$ cat src/rtl/fetch_unit.sv
// PC generator and fetch sequencer: drives the synchronous instruction memory address and pairs
// each returned word with its PC and a valid flag for decode.
//
// state    | meaning
// ---------+-----------------------------------------------------------
// S_BOOT   | out of reset, RESET_PC being read, nothing valid yet
// S_RUN    | fetching; word on imem_instr_ip belongs to fetch_pc_q
// S_HALTED | fetch stopped by halt_ip or a fault; held until rst
module fetch_unit #(
    parameter logic [31:0] RESET_PC  = 32'h0000_0000,
    parameter int unsigned IMEM_SIZE = 512
) (
    input  logic        clk,
    input  logic        rst,
    input  logic        stall_ip,
    input  logic        redirect_ip,
    input  logic [31:0] redirect_pc_ip,
    input  logic        halt_ip,
    output logic [31:0] imem_pc_op,
    input  logic [31:0] imem_instr_ip,
    output logic [31:0] instr_op,
    output logic [31:0] instr_pc_op,
    output logic        instr_valid_op,
    output logic        halted_op,
    output logic [1:0]  fault_op,
    output logic [31:0] fetch_count_op
);

    typedef enum logic [1:0] {S_BOOT, S_RUN, S_HALTED} state_t;

    localparam logic [31:0] PC_MAX      = 32'(IMEM_SIZE - 4);
    localparam logic [1:0]  FAULT_NONE  = 2'b00;
    localparam logic [1:0]  FAULT_ALIGN = 2'b01;
    localparam logic [1:0]  FAULT_RANGE = 2'b10;

    state_t      state_q, state_d;
    logic [31:0] pc_q, pc_d;
    logic [31:0] fetch_pc_q, fetch_pc_d;
    logic [31:0] cnt_q, cnt_d;
    logic        valid_q, valid_d;
    logic [1:0]  fault_q, fault_d;

    always_ff @(posedge clk or posedge rst) begin
        if (rst) begin
            state_q    <= S_BOOT;
            pc_q       <= RESET_PC;
            fetch_pc_q <= RESET_PC;
            valid_q    <= 1'b0;
            fault_q    <= FAULT_NONE;
            cnt_q      <= 32'd0;
        end else begin
            state_q    <= state_d;
            pc_q       <= pc_d;
            fetch_pc_q <= fetch_pc_d;
            valid_q    <= valid_d;
            fault_q    <= fault_d;
            cnt_q      <= cnt_d;
        end
    end

    always_comb begin
        state_d    = state_q;
        pc_d       = pc_q;
        fetch_pc_d = fetch_pc_q;
        valid_d    = valid_q;
        fault_d    = fault_q;
        cnt_d      = (valid_q && !stall_ip && !halt_ip) ? cnt_q + 32'd1 : cnt_q;

        case (state_q)
            S_BOOT: begin
                if (halt_ip) begin
                    state_d = S_HALTED;
                    valid_d = 1'b0;
                    fault_d = FAULT_NONE;
                end else if (!stall_ip) begin
                    state_d    = S_RUN;
                    fetch_pc_d = RESET_PC;
                    pc_d       = RESET_PC + 32'd4;
                    valid_d    = 1'b1;
                end
            end
            S_RUN: begin
                if (halt_ip) begin
                    state_d = S_HALTED;
                    valid_d = 1'b0;
                    fault_d = FAULT_NONE;
                end else if (redirect_ip) begin
                    // a legal redirect overrides stall: the old word is squashed upstream
                    if (redirect_pc_ip[1:0] != 2'b00) begin
                        state_d = S_HALTED;
                        valid_d = 1'b0;
                        fault_d = FAULT_ALIGN;
                    end else if (redirect_pc_ip > PC_MAX) begin
                        state_d = S_HALTED;
                        valid_d = 1'b0;
                        fault_d = FAULT_RANGE;
                    end else begin
                        fetch_pc_d = redirect_pc_ip;
                        pc_d       = redirect_pc_ip + 32'd4;
                        valid_d    = 1'b1;
                    end
                end else if (!stall_ip) begin
                    if (pc_q > PC_MAX) begin
                        state_d = S_HALTED;
                        valid_d = 1'b0;
                        fault_d = FAULT_RANGE;
                    end else begin
                        fetch_pc_d = pc_q;
                        pc_d       = pc_q + 32'd4;
                        valid_d    = 1'b1;
                    end
                end
            end
            S_HALTED: begin
                valid_d = 1'b0;
            end
            default: begin
                state_d = S_HALTED;
                valid_d = 1'b0;
            end
        endcase
    end

    // stall re-reads fetch_pc_q so the held word is still on the memory output next cycle
    always_comb begin
        imem_pc_op = pc_q;
        case (state_q)
            S_RUN: begin
                if (halt_ip)          imem_pc_op = fetch_pc_q;
                else if (redirect_ip) imem_pc_op = redirect_pc_ip;
                else if (stall_ip)    imem_pc_op = fetch_pc_q;
                else                  imem_pc_op = pc_q;
            end
            S_HALTED: imem_pc_op = fetch_pc_q;
            default:  imem_pc_op = pc_q;
        endcase
        halted_op = (state_q == S_HALTED);
    end

    assign instr_op       = imem_instr_ip;
    assign instr_pc_op    = fetch_pc_q;
    assign instr_valid_op = valid_q;
    assign fault_op       = fault_q;
    assign fetch_count_op = cnt_q;

endmodule

$ cat config.mk
export PLATFORM = ihp-sg13g2
export DESIGN_NAME = fetch_unit
export DESIGN_NICKNAME = d
export VERILOG_FILES = /design/src/rtl/fetch_unit.sv
export SDC_FILE = /design/constraint.sdc
export NUM_CORES = 1
export LEC_CHECK = 0
export BUFFER_PORTS_ARGS = -buffer_cell sg13g2_buf_1
export CORE_MARGIN = 20
export CORE_UTILIZATION = 52
export CTS_BUF_LIST = sg13g2_buf_16
export DETAILED_ROUTE_END_ITERATION = 6
export PLACE_DENSITY = 0.8
export SLEW_MARGIN = 40
export SYNTH_ARGS = -nofsm -noshare
export SYNTH_HDL_FRONTEND = slang
export SYNTH_SLANG_ARGS = --single-unit
$ cat constraint.sdc
create_clock -name clk -period 3.9 [get_ports clk]
set_input_delay 1.17 -clock clk [delete_from_list [all_inputs] [get_ports clk]]
set_output_delay 1.17 -clock clk [all_outputs]
set_load 0.02 [all_outputs]
$ cat ihp-sg13g2_excerpts/config.mk
# Some lines of ihp-sg13g2/config.mk
# The design's config.mk overrides what is set with ?=.
export DONT_USE_CELLS += \
sg13g2_lgcp_1 \
sg13g2_sighold \
sg13g2_slgcp_1 \
sg13g2_dfrbp_2
export CORE_MARGIN ?= 17.5
export PLACE_DENSITY ?= 0.65
export MIN_ROUTING_LAYER    ?= Metal2
export MAX_ROUTING_LAYER    ?= Metal5
$ cat ihp-sg13g2_excerpts/tech.lef
# Some lines of ihp-sg13g2/lef/sg13g2_tech.lef
LAYER Metal2
  TYPE ROUTING ;
  DIRECTION VERTICAL ;
  PITCH 0.48 ;
  WIDTH 0.20 ;
END Metal2
LAYER Metal3
  TYPE ROUTING ;
  DIRECTION HORIZONTAL ;
  PITCH 0.42 ;
  WIDTH 0.20 ;
END Metal3
LAYER Metal4
  TYPE ROUTING ;
  DIRECTION VERTICAL ;
  PITCH 0.48 ;
  WIDTH 0.20 ;
END Metal4
LAYER Metal5
  TYPE ROUTING ;
  DIRECTION HORIZONTAL ;
  PITCH 0.42 ;
  WIDTH 0.20 ;
END Metal5
# Some lines of ihp-sg13g2/lef/sg13g2_stdcell.lef
SITE CoreSite
  CLASS CORE ;
  SIZE 0.48 BY 3.78 ;
END CoreSite
$ cat ihp-sg13g2_excerpts/setRC.tcl
# Some lines of ihp-sg13g2/setRC.tcl
# Resistance in kohm and capacitance in pF, per um of wire. Final timing uses extracted values instead.
set_layer_rc -layer Metal2 -resistance 2.53519E-03 -capacitance 1.69121E-04
set_layer_rc -layer Metal3 -resistance 1.54329E-03 -capacitance 1.82832E-04
set_layer_rc -layer Metal4 -resistance 6.31424E-04 -capacitance 1.66454E-04
set_layer_rc -layer Metal5 -resistance 6.84051E-04 -capacitance 8.57431E-05
set_wire_rc -signal -resistance 2.07259E-03 -capacitance 1.73072E-04
set_wire_rc -clock -resistance 2.48603E-03 -capacitance 1.44812E-04
$ cat ihp-sg13g2_excerpts/cells.lib
/* Excerpt of the cell library that the flow read, with its values unchanged. It holds, for a
   selection of cell families, the type with the most total area after synthesis. Some cells of the
   worst setup path after synthesis are included. Some of that path's arcs have their delay table,
   with only the index points near the path's slews and loads. Other cells, attributes and tables
   are omitted. */
/* ihp-sg13g2/lib/sg13g2_stdcell_typ_1p20V_25C.lib */
library (sg13g2_stdcell_typ_1p20V_25C) {
  delay_model : table_lookup;
  capacitive_load_unit (1,pf);
  leakage_power_unit : "1pW";
  time_unit : "1ns";
  voltage_unit : "1V";
  nom_temperature : 25;
  nom_voltage : 1.2;
  operating_conditions (sg13g2_stdcell_typ_1p20V_25C) {
    process : 1;
    temperature : 25;
    voltage : 1.2;
  }
  lu_table_template (TIMING_DELAY_7x7ds1) {
    variable_1 : input_net_transition;
    variable_2 : total_output_net_capacitance;
  }
  cell (sg13g2_and2_1) {
    area : 9.072;
    cell_leakage_power : 137.61;
    pin (X) {
      direction : "output";
      function : "(A*B)";
      max_capacitance : 0.3;
    }
    pin (A) {
      direction : "input";
      capacitance : 0.00254256;
      rise_capacitance : 0.00254437;
      fall_capacitance : 0.00254074;
    }
    pin (B) {
      direction : "input";
      capacitance : 0.00253612;
      rise_capacitance : 0.0025895;
      fall_capacitance : 0.00248274;
    }
  }
  cell (sg13g2_buf_1) {
    area : 7.2576;
    pin (X) {
      direction : "output";
      function : "A";
      max_capacitance : 0.3;
      timing () {
        related_pin : "A";
        timing_sense : positive_unate;
        timing_type : combinational;
        cell_rise (TIMING_DELAY_7x7ds1) {
          index_1 ("0.0186, 0.0966");
          index_2 ("0.001, 0.0234, 0.039");
          values ( \
            "0.0497009, 0.115315, 0.158891", \
            "0.0829743, 0.149228, 0.192875" \
          );
        }
      }
    }
    pin (A) {
      direction : "input";
      capacitance : 0.00226339;
      rise_capacitance : 0.00229273;
      fall_capacitance : 0.00223405;
    }
  }
  cell (sg13g2_dfrbpq_1) {
    area : 48.9888;
    cell_leakage_power : 510.516;
    pin (Q) {
      direction : "output";
      function : "IQ";
      max_capacitance : 0.3;
    }
    pin (CLK) {
      direction : "input";
      capacitance : 0.00276968;
      rise_capacitance : 0.00296935;
      fall_capacitance : 0.00253673;
    }
    pin (D) {
      direction : "input";
      capacitance : 0.00141962;
      rise_capacitance : 0.00140953;
      fall_capacitance : 0.00142972;
    }
    pin (RESET_B) {
      direction : "input";
      capacitance : 0.00508666;
      rise_capacitance : 0.00509659;
      fall_capacitance : 0.00507838;
    }
    ff (IQ,IQN) {
      clear : "RESET_B'";
      clocked_on : "CLK";
      next_state : "D";
    }
  }
  cell (sg13g2_mux2_1) {
    area : 18.144;
    cell_leakage_power : 246.339;
    pin (X) {
      direction : "output";
      function : "(!S*A0)+(S*A1)";
      max_capacitance : 0.3;
    }
    pin (A0) {
      direction : "input";
      capacitance : 0.00278055;
      rise_capacitance : 0.00282301;
      fall_capacitance : 0.00273808;
    }
    pin (A1) {
      direction : "input";
      capacitance : 0.00288461;
      rise_capacitance : 0.0029269;
      fall_capacitance : 0.00284232;
    }
    pin (S) {
      direction : "input";
      capacitance : 0.00505031;
      rise_capacitance : 0.00509659;
      fall_capacitance : 0.00500403;
    }
  }
  cell (sg13g2_nand2_1) {
    area : 7.2576;
    cell_leakage_power : 81.2456;
    pin (Y) {
      direction : "output";
      function : "!(A*B)";
      max_capacitance : 0.3;
      timing () {
        related_pin : "B";
        timing_sense : negative_unate;
        timing_type : combinational;
        cell_rise (TIMING_DELAY_7x7ds1) {
          index_1 ("0.0186, 0.0966");
          index_2 ("0.001, 0.0234");
          values ( \
            "0.0264791, 0.090237", \
            "0.0522366, 0.133473" \
          );
        }
      }
    }
    pin (A) {
      direction : "input";
      capacitance : 0.00288593;
      rise_capacitance : 0.00292764;
      fall_capacitance : 0.00284422;
    }
    pin (B) {
      direction : "input";
      capacitance : 0.00297812;
      rise_capacitance : 0.00309603;
      fall_capacitance : 0.0028602;
    }
  }
  cell (sg13g2_nor2b_1) {
    area : 9.072;
    pin (Y) {
      direction : "output";
      function : "!(A+!B_N)";
      max_capacitance : 0.3;
      timing () {
        related_pin : "B_N";
        timing_sense : positive_unate;
        timing_type : combinational;
        cell_rise (TIMING_DELAY_7x7ds1) {
          index_1 ("0.0186, 0.0966");
          index_2 ("0.001, 0.0234, 0.039");
          values ( \
            "0.0718906, 0.203199, 0.292994", \
            "0.105429, 0.236985, 0.327056" \
          );
        }
      }
    }
    pin (A) {
      direction : "input";
      capacitance : 0.00292348;
      rise_capacitance : 0.00299738;
      fall_capacitance : 0.00284958;
    }
    pin (B_N) {
      direction : "input";
      capacitance : 0.00226593;
      rise_capacitance : 0.00229613;
      fall_capacitance : 0.00223574;
    }
  }
  cell (sg13g2_or2_1) {
    area : 9.072;
    pin (X) {
      direction : "output";
      function : "(A+B)";
      max_capacitance : 0.3;
      timing () {
        related_pin : "B";
        timing_sense : positive_unate;
        timing_type : combinational;
        cell_rise (TIMING_DELAY_7x7ds1) {
          index_1 ("0.0966, 0.174");
          index_2 ("0.001, 0.0234");
          values ( \
            "0.0863646, 0.152687", \
            "0.107793, 0.174958" \
          );
        }
      }
    }
    pin (A) {
      direction : "input";
      capacitance : 0.00246875;
      rise_capacitance : 0.0024593;
      fall_capacitance : 0.00247819;
    }
    pin (B) {
      direction : "input";
      capacitance : 0.00229712;
      rise_capacitance : 0.00234896;
      fall_capacitance : 0.00224527;
    }
  }
}
The excerpt's cells in the synthesized netlist
{"lib_cell": "dfrbpq_1", "n": 101, "total_area_um2": 4947.9}
{"lib_cell": "mux2_1", "n": 33, "total_area_um2": 598.8}
{"lib_cell": "and2_1", "n": 56, "total_area_um2": 508.0}
{"lib_cell": "nand2_1", "n": 70, "total_area_um2": 508.0}
{"lib_cell": "buf_1", "n": 61, "total_area_um2": 442.7}
{"lib_cell": "nor2b_1", "n": 7, "total_area_um2": 63.5}
{"lib_cell": "or2_1", "n": 3, "total_area_um2": 27.2}
{"lib_cell": "other types (25)", "n": 289, "total_area_um2": 3044.7}
{"lib_cell": "all cells", "n": 620, "total_area_um2": 10140.8}

Worst setup path after synthesis, arc by arc
OpenSTA, ideal clock, no wires.
{"block": "synth_path_start", "path_type": "input -> output", "input_arrival_ns": 1.1700}
{"lib_cell": "buf_2", "pins": "A to X", "edge_in_out": "rise to rise", "in_slew_ns": 0.0000, "fanout": 10, "load_pF": 0.0392, "cell_delay_ns": 0.1054, "out_arrival_ns": 1.2754}
{"lib_cell": "nor2b_1", "pins": "B_N to Y", "edge_in_out": "rise to rise", "in_slew_ns": 0.0890, "fanout": 4, "load_pF": 0.0108, "cell_delay_ns": 0.1597, "out_arrival_ns": 1.4351}
{"lib_cell": "or2_1", "pins": "B to X", "edge_in_out": "rise to rise", "in_slew_ns": 0.1071, "fanout": 1, "load_pF": 0.0023, "cell_delay_ns": 0.0931, "out_arrival_ns": 1.5282}
{"lib_cell": "buf_1", "pins": "A to X", "edge_in_out": "rise to rise", "in_slew_ns": 0.0236, "fanout": 5, "load_pF": 0.0153, "cell_delay_ns": 0.0937, "out_arrival_ns": 1.6219}
{"lib_cell": "a21o_1", "pins": "A2 to X", "edge_in_out": "rise to rise", "in_slew_ns": 0.0716, "fanout": 1, "load_pF": 0.0023, "cell_delay_ns": 0.1113, "out_arrival_ns": 1.7332}
{"lib_cell": "buf_1", "pins": "A to X", "edge_in_out": "rise to rise", "in_slew_ns": 0.0344, "fanout": 6, "load_pF": 0.0185, "cell_delay_ns": 0.1079, "out_arrival_ns": 1.8411}
{"lib_cell": "buf_2", "pins": "A to X", "edge_in_out": "rise to rise", "in_slew_ns": 0.0846, "fanout": 10, "load_pF": 0.0318, "cell_delay_ns": 0.1354, "out_arrival_ns": 1.9766}
{"lib_cell": "a22oi_1", "pins": "B1 to Y", "edge_in_out": "rise to fall", "in_slew_ns": 0.0760, "fanout": 1, "load_pF": 0.0029, "cell_delay_ns": 0.0667, "out_arrival_ns": 2.0433}
{"lib_cell": "nand2_1", "pins": "B to Y", "edge_in_out": "fall to rise", "in_slew_ns": 0.0619, "fanout": 1, "load_pF": 0.0200, "cell_delay_ns": 0.1031, "out_arrival_ns": 2.1464}
{"block": "synth_capture", "t_arrival_ns": 2.1464, "required_ns": 2.7300, "setup_slack_ns": 0.5836}

==> results_tabular.tex <==
\begin{tabular}{lr}
\hline
Metric & Value \\
\hline
\multicolumn{2}{l}{\textbf{Outcome}} \\
\quad Outcome & finished, violations left \\
\quad Violated checks & fanout limit \\
\multicolumn{2}{l}{\textbf{Setup path}} \\
\quad Critical Path Max Stage Delay & 0.25 ns \\
\quad Crit path kind & input pin to primary output \\
\quad Cells traversed along the worst timing path & buf\_1 -> buf\_1 -> buf\_2 -> buf\_1 -> mux2\_1 -> mux2\_1 -> a22oi\_1 -> o21ai\_1 -> buf\_1 \\
\quad Data arrival, critical path & 2.49 ns \\
\quad Biggest fanout along the worst timing path & 8 \\
\quad Kind of end point of the critical path & primary output \\
\quad Most frequent cell on the critical path & buf\_1 \\
\quad Total buffers and inverters traversed by the critical path & 5 \\
\quad Critical Path RT & 2.73 ns \\
\quad Worst-path cell with the longest stage delay & buf\_1 \\
\quad Minimum setup slack among reg-to-reg paths & 1.91 ns \\
\quad Launching element type of the critical path & input pin \\
\quad CP delay by family, top & buffers and inverters \\
\multicolumn{2}{l}{\textbf{Route}} \\
\quad ANT nets after route & 0 \\
\quad Via count & 5103 \\
\quad Routed wire length per instance & 30.56 µm \\
\quad Initial DRC count & 377 \\
\quad Total length of routed wires & 23.41 mm \\
\quad Via density per instance & 6.662 \\
\quad Number of optimization iterations in the first detailed-route pass & 5 \\
\quad Post-detailed-route DRC marker count & 0 \\
\multicolumn{2}{l}{\textbf{Place}} \\
\quad Count of input and output buffers & 136 \\
\quad Dpl ws & 0.2672 ns \\
\quad Placed instance count & 738 \\
\quad Final HPWL DP & 18.84 mm \\
\quad Global placer's final weighted congestion & 0.5841 \\
\multicolumn{2}{l}{\textbf{Synthesis}} \\
\quad Cell area after technology mapping & 10140 µm² \\
\quad Proportion of synthesized chip area in sequential cells & 48.79\% \\
\quad Yosys warning total & 1 \\
\quad Number of library cell types mapped by synthesis & 32 \\
\quad Mean instance size in the synthesized netlist & 16.36 µm² \\
\quad Register bit total from synthesis & 101 \\
\quad Area fraction of the dominant cell type after synthesis & 48.79\% \\
\quad Synthesized netlist cell count & 620 \\
\quad Top cells by area in the synthesized netlist & dfrbpq\_1, mux2\_1, nand2\_1 \\
\quad Syn\_nets & 689 \\
\quad Cell type with the largest total area after synthesis & dfrbpq\_1 \\
\multicolumn{2}{l}{\textbf{Floorplan}} \\
\quad Starting utilization of the core area & 53.54\% \\
\quad Die X-Extent & 179.7 µm \\
\quad Overall die area & 32280 µm² \\
\quad Row Count & 36 \\
\quad Area of the core region & 18940 µm² \\
\quad Y dimension of the die & 179.7 µm \\
\quad Tapcells inserted & 0 \\
\quad Top-Level Pins & 201 \\
\multicolumn{2}{l}{\textbf{STA}} \\
\quad Tmin final & 3.658 ns \\
\quad Number of max-slew violations in the final report & 0 \\
\quad Pins over their fanout limit & 1 \\
\quad Worst Tran Pin Value & 0.6119 ns \\
\quad Setup TNS Final & 0 ns \\
\quad RSZ-0062 raised after global routing & false \\
\quad Smallest setup slack after layout & 0.2418 ns \\
\quad Max-slew headroom at the worst pin & 75.59\% \\
\quad Final clock skew & 0.003026 ns \\
\quad Part of the cycle the worst path needs & 93.80\% \\
\quad Fmax achieved & 273.4 MHz \\
\quad Number of setup violations in the final report & 0 \\
\quad Final count of hold timing violations & 0 \\
\multicolumn{2}{l}{\textbf{Final layout}} \\
\quad Number of diodes & 0 \\
\quad Area growth, synth to finish & 15.71\% \\
\quad Layout cell share with drive strength beyond 1 & 2.872\% \\
\quad Non-filler cells, final & 766 \\
\quad Total Nets Final & 826 \\
\quad Share of the core filled with cells & 61.95\% \\
\quad Fillers & 973 \\
\multicolumn{2}{l}{\textbf{Clock tree}} \\
\quad Clock-pin slew of the registers on the worst-case setup and hold paths & 0.03 ns \\
\quad Count of H-tree levels built during CTS & 4 \\
\quad Hold buffer count at CTS & 0 \\
\quad Root Buffer & buf\_16 \\
\quad Post-CTS Repair Setup Buffers & 0 \\
\quad Source-to-sink clock delay at the later pin of the worst-skew pair & 0.21 ns \\
\quad Count of instances resized after the clock tree is built & 0 \\
\quad TritonCTS buffer count & 17 \\
\quad CTS Sinks & 101 \\
\quad Maximum clock insertion buffer count & 2 \\
\quad Clock tree from TritonCTS & done \\
\multicolumn{2}{l}{\textbf{Global route}} \\
\quad Number of global-route vias before repair & 5100 \\
\quad Pin count of the biggest net entering global routing & 17 \\
\quad GRT Total Usage & 9.787\% \\
\quad Total global routing overflow & 0 \\
\quad GR Metal3 Demand/Resource & 15.49\% \\
\quad Most utilized layer in the global route result & Metal2 \\
\quad Global routing usage on Metal4 & 0.4958\% \\
\quad Number of antenna violations at the first check in global routing & 0 \\
\quad Global-route track usage on Metal2 & 24.18\% \\
\quad First-pass GRT wire length & 35.58 mm \\
\multicolumn{2}{l}{\textbf{Power}} \\
\quad Worst vdd rail ir drop & 5743 µV \\
\quad Power Total & 2.442 mW \\
\quad Leakage power summed over all cells & 517.2 nW \\
\quad Cell Pwr Density & 208.1 nW/µm² \\
\multicolumn{2}{l}{\textbf{Run}} \\
\quad Number of max-cap violations & 0 \\
\multicolumn{2}{l}{\textbf{Hold path}} \\
\quad Hold/Removal Path Class & flip-flop to flip-flop \\
\hline
\end{tabular}
[logic make-up after synthesis]
kind of cell    synth area share (%)
compound gates                 11.60
xor+xnor                       5.153
buf+inv                        7.318
flops                          48.79
mux                            5.904
simple gates                   21.24
[placed cells by master, fill, tap and decap left out, types with 8 or more instances in the layout]
| cell type | n |
|---|---|
| a21o_1 | 9 |
| a21oi_1 | 15 |
| a22oi_1 | 45 |
| and2_1 | 56 |
| buf_1 | 192 |
| buf_16 | 17 |
| dfrbpq_1 | 101 |
| inv_1 | 28 |
| mux2_1 | 33 |
| nand2_1 | 70 |
| nand3_1 | 17 |
| nand4_1 | 18 |
| nor2_1 | 19 |
| nor3_1 | 18 |
| nor4_1 | 13 |
| o21ai_1 | 45 |
| xnor2_1 | 28 |
| xor2_1 | 8 |
[cell type report]
class | count | area, µm² | area share (%)
multi-input combinational | 426 | 4453 | 37.94
sequential | 101 | 4948 | 42.16
clock inverter | 11 | 59.88 | 0.5102
inverter | 17 | 92.53 | 0.7885
timing repair buffer | 194 | 1412 | 12.03
clock buffer | 17 | 771.1 | 6.571
[Yosys cell counts]
library cell  number
a21oi_1           15
buf_1             61
buf_8              2
or3_1              2
xor2_1             8
and4_1             4
inv_1             17
nand3_1           17
nand2b_1           5
xnor2_1           28
nand4_1           18
buf_2             11
mux2_1            33
nand3b_1           2
nor4_2             1
nor2b_1            7
nor3_2             1
a22oi_1           45
o21ai_1           45
a21o_1             9
and2_1            56
buf_16             1
dfrbpq_1         101
nor4_1            13
or2_1              3
and3_1             4
nor2_2             1
buf_4              1
a221oi_1           2
nand2_1           70
nor3_1            18
nor2_1            19
[layer usage]
layer	wire (µm)	part of all wire, %	vias up
Metal5	21	0.090	-
Metal4	1320	5.6	2
Metal1	-	-	2488
Metal2	11640	50	2371
Metal3	10420	45	242
[registers in the layout, summed over array words and instances, names as in the netlist]
register,cells
fetch_count_op,32
instr_pc_op,32
state_q,2
pc_q,32
fault_op,2
instr_valid_op,1
[path summary, 6_finish.rpt]
path                                    start                  to  cells after the start
max reg2reg                           pc_q[2]     instr_pc_op[18]                      9
min in group asynchronous                 rst            pc_q[12]                      2
min reg2reg                fetch_count_op[31]  fetch_count_op[31]                      1
max                                  stall_ip      imem_pc_op[23]                      9
max in group asynchronous                 rst      instr_pc_op[5]                      6
min                        fetch_count_op[31]  fetch_count_op[31]                      1
[worst reg2reg max path, stage delays in order (launching register included)]
cell and delay [ns]:
dfrbpq_1 0.20, buf_1 0.17, nand3_1 0.14, nor3_1 0.18, nor3_1 0.12, o21ai_1 0.37
buf_1 0.24, buf_1 0.18, buf_1 0.17, and2_1 0.12
[power breakdown]
| part | internal, mW | switching (mW) |
|---|---|---|
| clock network | 0.637 | 0.305 |
| registers | 1.41 | 0.00463 |
| logic | 0.0321 | 0.0570 |
| total | 2.07 | 0.367 |
[metrics by stage]
step	hold slack (ns)	cell area [µm²]
2_1_floorplan	0.2657	10140
3_3_place_gp	0.2675	10900
3_5_place_dp	0.2667	10900
4_1_cts	0.2800	11740
5_1_grt	0.2868	11740
6_report	0.2751	11740
Power figures use the tool's default switching activity.
